--- src/rtl/burst_seq_pkg.sv ---
// rtl/burst_seq_pkg.sv - shared states, register map and status decode for burst_sequencer
package burst_seq_pkg;

    typedef enum logic [2:0] {
        IDLE,
        POLL,
        XFER,
        CAPTURE,
        CLEAR,
        DONE
    } state_t;

    localparam logic [1:0] ADDR_FIFO = 2'd0;
    localparam logic [1:0] ADDR_STAT = 2'd1;
    localparam logic [1:0] ADDR_MEM  = 2'd2;

    localparam int FULL  = 0;
    localparam int EMPTY = 1;
    localparam int OVF   = 2;
    localparam int UDF   = 3;

    localparam logic [7:0] STAT_CLR = 8'h10;

    // Returns {fault, go} for one status sample; fault wins over go at the caller.
    function automatic logic [1:0] poll_decode(
        input logic [3:0] flags,
        input logic       is_write,
        input logic       wr_avail
    );
        logic fault;
        logic go;
        fault = flags[OVF] | flags[UDF];
        go    = is_write ? (~flags[FULL] & wr_avail) : ~flags[EMPTY];
        return {fault, go};
    endfunction

endpackage

--- src/rtl/burst_seq_timer.sv ---
// rtl/burst_seq_timer.sv - counts consecutive stalled status polls and flags the abort point
module burst_seq_timer
    import burst_seq_pkg::*;
#(
    parameter int unsigned LIMIT = 64
) (
    input  logic clk,
    input  logic rst,
    input  logic stall,
    output logic expired
);

    logic [7:0] count;

    // Any cycle that is not a stalled poll breaks the run of failures.
    always_ff @(posedge clk) begin
        if (rst || !stall) begin
            count <= 8'd0;
        end else begin
            count <= count + 8'd1;
        end
    end

    assign expired = stall && (count == 8'(LIMIT - 1));

endmodule

--- src/rtl/burst_sequencer.sv ---
// rtl/burst_sequencer.sv - polled FIFO burst engine; BURST_SEQ_TIMEOUT_EN adds a status-poll timeout
module burst_sequencer
    import burst_seq_pkg::*;
#(
    parameter int unsigned TIMEOUT_CYC = 64
) (
    input  logic       clk,
    input  logic       rst,
    input  logic       cmd_valid,
    output logic       cmd_ready,
    input  logic       cmd_write,
    input  logic [3:0] cmd_len,
    input  logic       wr_valid,
    input  logic [7:0] wr_data,
    output logic       wr_ready,
    output logic       rd_valid,
    output logic [7:0] rd_data,
    output logic       done,
    output logic       err,
    output logic       enable,
    output logic [1:0] addr,
    output logic       write,
    output logic       read,
    output logic [7:0] wdata,
    input  logic [7:0] rdata
);

    state_t     state;
    state_t     state_nx;
    logic       is_write;
    logic [4:0] beats;
    logic       err_q;
    logic       last_beat;
    logic       poll_fault;
    logic       poll_go;
    logic       timeout;

    logic       enable_raw;
    logic [1:0] addr_raw;
    logic       write_raw;
    logic       read_raw;
    logic [7:0] wdata_raw;
    logic       wr_ready_raw;

    assign {poll_fault, poll_go} = poll_decode(rdata[3:0], is_write, wr_valid);
    assign last_beat = (beats == 5'd1);

`ifdef BURST_SEQ_TIMEOUT_EN
    logic poll_stall;

    assign poll_stall = (state == POLL) && !poll_fault && !poll_go && !rst;

    burst_seq_timer #(
        .LIMIT(TIMEOUT_CYC)
    ) u_timer (
        .clk    (clk),
        .rst    (rst),
        .stall  (poll_stall),
        .expired(timeout)
    );
`else
    // Without the timer the poll loop never gives up on a busy status.
    assign timeout = (TIMEOUT_CYC == 0);
`endif

    always_ff @(posedge clk) begin
        if (rst) begin
            state    <= IDLE;
            is_write <= 1'b0;
            beats    <= 5'd0;
            err_q    <= 1'b0;
            rd_valid <= 1'b0;
            rd_data  <= 8'h00;
        end else begin
            state    <= state_nx;
            rd_valid <= (state == CAPTURE);
            rd_data  <= (state == CAPTURE) ? rdata : 8'h00;
            case (state)
                IDLE: begin
                    if (cmd_valid) begin
                        is_write <= cmd_write;
                        beats    <= {1'b0, cmd_len} + 5'd1;
                        err_q    <= 1'b0;
                    end
                end
                POLL: begin
                    if (poll_fault || timeout) begin
                        err_q <= 1'b1;
                    end
                end
                XFER: begin
                    if (is_write) begin
                        beats <= beats - 5'd1;
                    end
                end
                CAPTURE: beats <= beats - 5'd1;
                default: ;
            endcase
        end
    end

    always_comb begin
        state_nx     = state;
        enable_raw   = 1'b0;
        addr_raw     = ADDR_FIFO;
        write_raw    = 1'b0;
        read_raw     = 1'b0;
        wdata_raw    = 8'h00;
        wr_ready_raw = 1'b0;
        case (state)
            IDLE: begin
                if (cmd_valid) begin
                    state_nx = POLL;
                end
            end
            POLL: begin
                enable_raw = 1'b1;
                addr_raw   = ADDR_STAT;
                read_raw   = 1'b1;
                if (poll_fault) begin
                    state_nx = CLEAR;
                end else if (poll_go) begin
                    state_nx = XFER;
                end else if (timeout) begin
                    state_nx = CLEAR;
                end
            end
            XFER: begin
                enable_raw = 1'b1;
                addr_raw   = ADDR_FIFO;
                if (is_write) begin
                    write_raw    = 1'b1;
                    wdata_raw    = wr_data;
                    wr_ready_raw = 1'b1;
                    state_nx     = last_beat ? DONE : POLL;
                end else begin
                    read_raw = 1'b1;
                    state_nx = CAPTURE;
                end
            end
            CAPTURE: state_nx = last_beat ? DONE : POLL;
            CLEAR: begin
                enable_raw = 1'b1;
                addr_raw   = ADDR_STAT;
                write_raw  = 1'b1;
                wdata_raw  = STAT_CLR;
                state_nx   = DONE;
            end
            DONE:    state_nx = IDLE;
            default: state_nx = IDLE;
        endcase
    end

    // Reset silences the downstream port within the same cycle it is raised.
    assign enable    = enable_raw & ~rst;
    assign addr      = rst ? ADDR_FIFO : addr_raw;
    assign write     = write_raw & ~rst;
    assign read      = read_raw & ~rst;
    assign wdata     = rst ? 8'h00 : wdata_raw;
    assign wr_ready  = wr_ready_raw & ~rst;
    assign cmd_ready = (state == IDLE) & ~rst;
    assign done      = (state == DONE) & ~rst;
    assign err       = done & err_q;

endmodule
--- config.mk ---
export PLATFORM = ihp-sg13g2
export DESIGN_NAME = burst_sequencer
export DESIGN_NICKNAME = d
export VERILOG_FILES = /design/src/rtl/burst_seq_pkg.sv /design/src/rtl/burst_seq_timer.sv /design/src/rtl/burst_sequencer.sv
export SDC_FILE = /design/constraint.sdc
export NUM_CORES = 1
export LEC_CHECK = 0
export BUFFER_PORTS_ARGS = -buffer_cell sg13g2_buf_2
export CAP_MARGIN = 20
export CORE_MARGIN = 20
export CORE_UTILIZATION = 53
export DETAILED_ROUTE_END_ITERATION = 10
export GPL_ROUTABILITY_DRIVEN = 0
export PLACE_DENSITY = 0.86
export SETUP_SLACK_MARGIN = 0.05
export SLEW_MARGIN = 0
export SYNTH_ARGS = -nofsm -noshare
export SYNTH_HDL_FRONTEND = slang
export SYNTH_SLANG_ARGS = --single-unit
export TNS_END_PERCENT = 30
--- constraint.sdc ---
create_clock -name clk -period 1.5 [get_ports clk]
set_input_delay 0 -clock clk [delete_from_list [all_inputs] [get_ports clk]]
set_output_delay 0 -clock clk [all_outputs]
set_load 0.01 [all_outputs]
Word level (Yosys, flattened, before mapping)
Index checks and enable logic that the tools add are counted.
{ "word_totals": {"regBits": 19, "input_bits": 25, "out_inout_bits": 26, "wordCells": 65} }
{ "classes": {"addsub": 2, "eq_ne": 10, "muxes": 24, "bitwise_logic": 13, "reduce_logical": 10} }
{ "op_table": {"columns": ["cell", "count"], "rows": [
  ["$mux W8", 2],
  ["$pmux W8 S2", 1],
  ["$mux W3", 5],
  ["$pmux W3 S5", 1],
  ["$pmux W5 S3", 1],
  ["$mux W5", 2],
  ["$and A1 B1 Y1", 8],
  ["$mux W1", 8],
  ["$eq A3 B2 Y1 const B", 2],
  ["$eq A3 B3 Y1 const B", 2],
  ["$ne A2 B2 Y1 const B", 3],
  ["$pmux W1 S2", 3],
  ["$reduce_and A3 Y1", 2],
  ["$add A4 B1 Y5 const B", 1],
  ["$eq A5 B1 Y1 const B", 1],
  ["$sub A5 B1 Y5 const B", 1],
  ["$not A1 Y1", 4],
  ["$reduce_and A2 Y1", 2],
  ["$reduce_or A2 Y1", 2],
  ["$eq A3 B1 Y1 const B", 1],
  ["$logic_not A3 Y1", 1],
  ["$ne A3 B3 Y1 const B", 1],
  ["$reduce_bool A3 Y1", 1],
  ["$reduce_or A3 Y1", 1],
  ["3 further kinds", 3]
]} }

Longest topological paths before layout
Gate-level depths: netlist of the first run.
{ "logic_depth": {"word_depth": 6, "mapped_depth": 7, "mapped_depth_nobuf": 5} }

Worst setup path before layout of the first run
No wires, ideal clock.
{ "synth_path": {"path_kind": "register -> register", "from": "register state[0]", "to": "register beats[1]", "setup_ns": 0.126, "t_arrival_ns": 0.724, "required_ns": 1.374, "path_slack_ns": 0.650, "path_stages_with_launch": 8, "path_buffers": 2, "period_less_slack_ns": 0.850, "path_cell_list": "dfrbpq_1 -> buf_4 -> or2_1 -> a22oi_1 -> buf_4 -> nor2_1 -> o21ai_1 -> a21oi_1"} }
{ "synth_via": {"elab_chain_len": 3, "elab_cells_between_ends": 8, "classes_between": "eq/ne (4); mux (1); reduce/logical (3)"} }
{ "synth_lines": {"columns": ["item", "line_no", "source"], "rows": [
  ["start, declared", "burst_sequencer.sv:28", "state_t state;"],
  ["start signal, assigned", "burst_sequencer.sv:75", "state <= state_nx;"],
  ["$eq A3 B2 Y1 or $logic_not A3 Y1 (tied branches)", "burst_sequencer.sv:78", "case (state)"],
  ["$ne A2 B2 Y1 (no source line) or $reduce_bool A3 Y1 (tied branches)", null, null],
  ["$reduce_and A3 Y1 (no source line)", null, null],
  ["end signal, assigned", "burst_sequencer.sv:82", "beats <= {1'b0, cmd_len} + 5'd1;"],
  ["end signal, assigned", "burst_sequencer.sv:93", "beats <= beats - 5'd1;"],
  ["end signal, assigned", "burst_sequencer.sv:96", "CAPTURE: beats <= beats - 5'd1;"],
  ["end, declared", "burst_sequencer.sv:31", "logic [4:0] beats;"]
]} }
Several ways; a longest one is shown, not always the timed one.
A chain may end at the register's enable or synchronous reset.

Final worst setup path of the first run
{ "layout_path": {"from": "register state[2]", "to": "output port wdata[4]"} }
{ "layout_via": {"elab_chain_len": 3, "elab_cells_between_ends": 4, "classes_between": "eq/ne (2); mux (2)"} }
{ "layout_lines": {"columns": ["item", "line_no", "source"], "rows": [
  ["$eq A3 B3 Y1 or $eq A3 B2 Y1 (tied branches)", "burst_sequencer.sv:110", "case (state)"],
  ["$pmux W8 S2 *", "burst_sequencer.sv:110", null],
  ["$mux W8 *", "burst_sequencer.sv:159", "assign wdata = rst ? 8'h00 : wdata_raw;"],
  ["end, declared", "burst_sequencer.sv:24", "output logic [7:0] wdata,"]
]} }
Mark *: on every way between the ends. The rest lies on a longest branch, timed or not.

==> qor.csv, run 1 <==
stage;metric;value;unit
floorplanning;die_h;102.2;um
cells_and_area;diodes;0;
cells_and_area;layout_commonest_cell;buf_2;
setup_path;cp-start-kind;flop;
cts;root_buffer;buf_2;
outcome;status;finished clean;
setup_path;r2r_setup_slack;300;ps
logic_synthesis;yosysTopAreaCellShare;0.4540;
cts;clk_pin_slew;60;ps
cts;cts_tree;done;
cts;postCtsResizedCells;0;
logic_synthesis;ys_seq_area_frac;0.4540;
logic_synthesis;synth-seq-cells;19;
floorplanning;taps;0;
logic_synthesis;yosys.area.top_type;dfrbpq_1;
floorplanning;rows;15;
cells_and_area;stdcell_count;219;
power_and_ir_drop;internal_power;0.8552;mW
placed_design;dp.cells;203;
placed_design;place_ws;350.0;ps
setup_path;path_class;flop to primary output;
cts;cts_max_level;2;
timing;period_minus_slack;1316;ps
timing;tns;0;ps
timing;finalWorstSetupSlack;184.5;ps
setup_path;critPathRequiredTime;1500;ps
logic_synthesis;synth_compound_area_frac;0.1221;
logic_synthesis;synth_comb_area_leader;simple AND/OR/NAND/NOR gates;
timing;fmaxAchievable;760.2;MHz
cells_and_area;nets;245;
timing;drv_fanout;0;
cells_and_area;syn2layout_area_growth;36.64;%
global_routing;grt_pass1_wl;7.675;mm
logic_synthesis;synthMuxAreaShare;0.008850;
floorplanning;initial_utilization;0.5840;
global_routing;overflow;0;
floorplanning;core;3511;sq um
routing;avgViaCountPerCell;5.521;
floorplanning;ios;51;
floorplanning;dieArea;10440;sq um
routing;dr_total_vias;1209;
logic_synthesis;yosysWarningCount;1;
timing;fin_skew;8.439;ps
global_routing;antenna_found_initial;0;
cells_and_area;most-common-layout-cells;54 x buf_2, 19 x dfrbpq_1, 19 x tiehi, 18 x and2_1, 17 x a21oi_1;
routing;ant_nets;0;
placed_design;dp_hpwl;4.156;mm
cts;cts-buffers-inserted;5;
placed_design;numPortBuffers;49;
timing;slew-limit-headroom;0.8826;
logic_synthesis;syn_inst;136;
timing;hold_violations;0;
cts;worst_skew_pair.late_latency;190;ps
routing;wl_per_cell;22.98;um
cells_and_area;drive_gt1_frac;0.2785;
logic_synthesis;yosys.area_share.simple;0.3195;
global_routing;grt_start_max_net_pins;9;
timing;slew_violations;0;
power_and_ir_drop;total_power;1.060;mW
logic_synthesis;synth.avg_cell_area;15.08;sq um
cts;ctsLongestPathBuffers;2;
power_and_ir_drop;powerDensity;378.4;nW/um^2
timing;setup_viol_count_final;0;
floorplanning;die_w;102.2;um
power_and_ir_drop;vdd_drop_max;0.001758;V
setup_path;arrival;1320;ps
global_routing;grt_pass1_vias;1151;
power_and_ir_drop;p_seq_frac;0.680;
hold_path;holdCritPathClass;primary input to flop;
cts;postCtsSetupBuffers;0;
timing;rsz0062_at_grt;no;
power_and_ir_drop;p_leak;59.30;nW
routing;drt_wl_total;5.033;mm
power_and_ir_drop;clockPowerShare;0.163;
setup_path;critPathMaxFanout;7;
logic_synthesis;yosys.area_share.xor_xnor;0.02832;
logic_synthesis;ys_types;31;
routing;firstDrtPassIters;4;
global_routing;grt_usage;0.06786;
setup_path;end_kind;primary output;
power_and_ir_drop;p_comb_frac;0.157;
power_and_ir_drop;switching_share;0.1932;
logic_synthesis;synth.area.top_cells;dfrbpq_1 45%, and2_1 8.0%, a21oi_1 7.5%;
cts;clock_sinks;19;
timing;post-route-period-util;0.8770;
flow_run;max_cap_violations;0;
routing;drc;0;
timing;worst_pin_slew;294.4;ps
routing;first_iter_violations;126;
power_and_ir_drop;switchingPower;0.2048;mW
logic_synthesis;syn_area;2050;sq um
==> metrics by stage <==
stage                     utilization  hold slack [ps]  cell area, sq um
after floorplan                     -            70.71              2181
after global placement         0.7370            150.7              2587
after detailed placement       0.7370            150.6              2587
after CTS                      0.7979            64.97              2801
after global routing           0.7979            77.43              2801
final                          0.7979            81.28              2801
==> synth_stat cells, drive strengths merged <==
master and number:
xnor2 1, nand3b 1, nand2 6, a21o 1, nor3 9, inv 5, nor2b 6, or2 3
xor2 3, nand4 2, nand3 4, buf 8, mux2 1, and3 1, nor2 14, dfrbpq 19
and2 18, o21ai 8, a22oi 1, tielo 1, nand2b 4, nor4 2, a21oi 17, tiehi 1
==> power groups by stage <==
stage | registers, mW | clock network [mW] | logic [mW]
finish | 0.721 | 0.173 | 0.166
global route | 0.721 | 0.198 | 0.182
CTS | 0.720 | 0.180 | 0.164
detailed placement | 0.732 | 0 | 0.147
global placement | 0.731 | 0 | 0.141
floorplan | 0.726 | 0 | 0.106
==> path summary, 6_finish.rpt <==
kind | startpoint | to | cells after the start
max | state[2] | wdata[4] | 7
max reg2reg | state[1] | beats[3] | 7
min reg2reg | err_q | err_q | 2
min | wr_valid | state[1] | 5
==> repair_timing <==
| action | 4_1_cts | 5_1_grt |
|---|---|---|
| hold buffers | 10 | 0 |
| endpoints found under the hold margin | 11 | 0 |
| setup endpoints to repair | 0 | 0 |
==> registers in the layout (all words and copies together), names as in the netlist <==
register	flops
is_write	1
rd_data	8
err_q	1
rd_valid	1
state	3
beats	5
==> area by class of cell <==
cell class / instances / area, sq um
Timing Repair Buffer: 67 / 665.9
Clock inverter: 1 / 5.443
Inverter: 5 / 27.22
Fill cell: 171 / 709.4
Sequential cell: 19 / 930.8
Tie cell: 20 / 145.2
Multi-Input combinational cell: 102 / 981.6
Clock buffer: 5 / 45.36
==> critical path: stages (launching register included) <==
cell and delay, ps:
dfrbpq_1 230, buf_1 170, buf_1 180, nor2b_1 130, a21oi_1 50, nor3_1 130, nor2b_1 140, buf_2 100
==> per-layer routing <==
metal   track usage  vias to the layer above  wire [um]
Metal1            -                      612          -
Metal5            0                        -          0
Metal3      0.09781                       74       2092
Metal4     0.004140                        0        395
Metal2       0.1812                      523       2545
==> kinds of logic after synthesis <==
logic type | count (synthesis)
other | 2
flip-flops | 19
multiplexers | 1
buffers and inverters | 13
AND/OR/NAND/NOR | 70
AO/OA/AOI/OAI | 27
XOR/XNOR | 4
(Power assumes the default switching activity.)
==> run 2: changes to the inputs <==
--- a/config.mk
+++ b/config.mk
@@ -9,8 +9,10 @@
 export CAP_MARGIN = 20
 export CORE_MARGIN = 20
 export CORE_UTILIZATION = 53
+export CTS_CLUSTER_SIZE = 8
 export DETAILED_ROUTE_END_ITERATION = 10
 export GPL_ROUTABILITY_DRIVEN = 0
+export MAX_ROUTING_LAYER = Metal4
 export PLACE_DENSITY = 0.86
 export SETUP_SLACK_MARGIN = 0.05
 export SLEW_MARGIN = 0
==> qor.csv, run 2 (synthesis results as in run 1) <==
stage;metric;value;unit;change
routing;first_iter_violations;124;;-1.6%
timing;slew_violations;0;;unchanged
cells_and_area;layout_commonest_cell;buf_2;;
cts;root_buffer;buf_2;;
cells_and_area;multi_input_area;981.6;sq um;unchanged
hold_path;holdCritPathClass;primary input to flop;;
timing;fin_skew;6.341;ps;-2.099 ps
power_and_ir_drop;total_power;1.058;mW;-0.18%
setup_path;reg2regPathDepth;7;;unchanged
global_routing;grt_usage;0.09475;;+0.02689
timing;slew-limit-headroom;0.8793;;-0.003284
cts;clk_pin_slew;60;ps;about the same
cells_and_area;seqCellArea;930.8;sq um;unchanged
routing;drc;0;;unchanged
routing;drt_wl_total;5.046;mm;+0.26%
cts;worst_skew_pair.late_latency;180;ps;about the same
power_and_ir_drop;switching_share;0.1917;;-0.001559
power_and_ir_drop;vdd_drop_max;0.001739;V;-1.1%
timing;period_minus_slack;1303;ps;-12.80 ps
cts;clock_sinks;19;;unchanged
cells_and_area;most-common-layout-cells;54 x buf_2, 19 x dfrbpq_1, 19 x tiehi, 18 x and2_1, 17 x a21oi_1;;
setup_path;cp-start-kind;flop;;
cells_and_area;fillers;171;;unchanged
cells_and_area;diodes;0;;unchanged
setup_path;r2r_start;state[1];;
power_and_ir_drop;clockPowerShare;0.162;;about the same
cells_and_area;syn2layout_area_growth;36.64;%;unchanged
floorplanning;initial_utilization;0.5840;;unchanged
placed_design;numPortBuffers;49;;unchanged
setup_path;r2r-end;beats[3];;
global_routing;overflow;0;;unchanged
hold_path;hp-start;wr_valid;;
floorplanning;ios;51;;unchanged
hold_path;holdPathStages;5;;unchanged
power_and_ir_drop;internal_power;0.8554;mW;about the same
timing;drv_fanout;0;;unchanged
outcome;status;finished clean;;
global_routing;grt_pass1_wl;7.682;mm;about the same
timing;tns;0;ps;unchanged
floorplanning;rows;15;;unchanged
cts;cts-buffers-inserted;5;;unchanged
timing;whs;80.80;ps;-0.4758 ps
floorplanning;taps;0;;unchanged
power_and_ir_drop;switchingPower;0.2028;mW;-0.98%
hold_path;hold_path_end;state[1];;
placed_design;dp_hpwl;4.156;mm;unchanged
setup_path;arrival;1300;ps;-20 ps
floorplanning;die_w;102.2;um;unchanged
global_routing;antenna_found_initial;0;;unchanged
cells_and_area;top_regs;rd_data: 8 flops, beats: 5 flops, state: 3 flops;;
global_routing;grt_pass1_vias;1161;;+0.87%
flow_run;max_cap_violations;0;;unchanged
floorplanning;core;3511;sq um;unchanged
cts;ctsLongestPathBuffers;2;;unchanged
cells_and_area;drive_gt1_frac;0.2785;;unchanged
floorplanning;die_h;102.2;um;unchanged
setup_path;r2r_setup_slack;290;ps;about the same
routing;avgViaCountPerCell;5.507;;-0.25%
setup_path;end_kind;primary output;;
timing;post-route-period-util;0.8685;;-0.008533
global_routing;grt_start_max_net_pins;9;;unchanged
timing;rsz0062_at_grt;no;;
routing;wl_per_cell;23.04;um;+0.26%
setup_path;critPathMaxFanout;8;;+1
cts;cts_tree;done;;
cells_and_area;largest_register_ff_count;8;;unchanged
cts;postCtsSetupBuffers;0;;unchanged
cells_and_area;top_register;rd_data;;
timing;worst_pin_slew;302.6;ps;+8.235 ps
setup_path;path_class;flop to primary output;;
cts;cts_max_level;2;;unchanged
setup_path;critPathRequiredTime;1500;ps;about the same
timing;fmaxAchievable;767.6;MHz;+0.98%
power_and_ir_drop;p_comb_frac;0.157;;about the same
power_and_ir_drop;p_seq_frac;0.681;;about the same
routing;ant_nets;0;;unchanged
timing;hold_violations;0;;unchanged
routing;firstDrtPassIters;4;;unchanged
power_and_ir_drop;p_leak;59.30;nW;unchanged
floorplanning;dieArea;10440;sq um;unchanged
power_and_ir_drop;powerDensity;377.7;nW/um^2;-0.18%
cells_and_area;nets;245;;unchanged
timing;setup_viol_count_final;0;;unchanged
routing;dr_total_vias;1206;;-0.25%
## run 2: cell counts in the layout (fill, tap and decap cells not counted)
Identical to the previous run, type by type.
## run 2: timing repair
item / CTS / global route
resized for setup: 0 / 0
hold buffers: 10 / 0
hold endpoints to repair: 11 / 0
## run 2: worst max-delay path by stage
stage               startpoint        to  slack (ps)  cells past startpoint
floorplan             state[0]  beats[1]         650                      7
global placement      state[1]  beats[1]         450                      7
detailed placement    state[1]  beats[3]         350                      7
CTS                   state[1]  wdata[6]         210                      5
global route          state[2]  wdata[4]          50                      7
finish                state[1]  wdata[6]         200                      5
## run 2: final cells by class
| type | count | area share |
|---|---|---|
| clock inverter | 1 | 0.001943 |
| clock buffer | 5 | 0.01619 |
| multi-input combinational | 102 | 0.3504 |
| inverter | 5 | 0.009715 |
| timing repair buffer | 67 | 0.2377 |
| tie | 20 | 0.05181 |
| sequential | 19 | 0.3323 |
## run 2: through the flow
step | std cells | setup WS [ps] | util | instance area [sq um]
4_1_cts | 219 | 205.4 | 0.7979 | 2801
6_report | 219 | 197.3 | 0.7979 | 2801
3_3_place_gp | 203 | 447.9 | 0.7370 | 2587
3_5_place_dp | 203 | 350.0 | 0.7370 | 2587
5_1_grt | 219 | 53.73 | 0.7979 | 2801
2_1_floorplan | 154 | 650.1 | - | 2181
## run 2: critical path, cell delays in order (launching register included)
cell	delay, ps
dfrbpq_1	220
buf_1	190
nand2b_2	170
nor4_2	280
and2_1	160
buf_2	90
## run 2: power by group through the flow
stage          combinational (mW)  sequential (mW)  clock, mW
6_report                    0.166            0.721      0.171
5_1_grt                     0.182            0.721      0.198
2_1_floorplan               0.106            0.726          0
3_3_place_gp                0.141            0.731          0
3_5_place_dp                0.147            0.732          0
4_1_cts                     0.164            0.720      0.180
## run 2: per-layer routing
metal   track usage  routed length, um
Metal5            -                  0
Metal4     0.004140                293
Metal3      0.09781               2067
Metal2       0.1812               2685
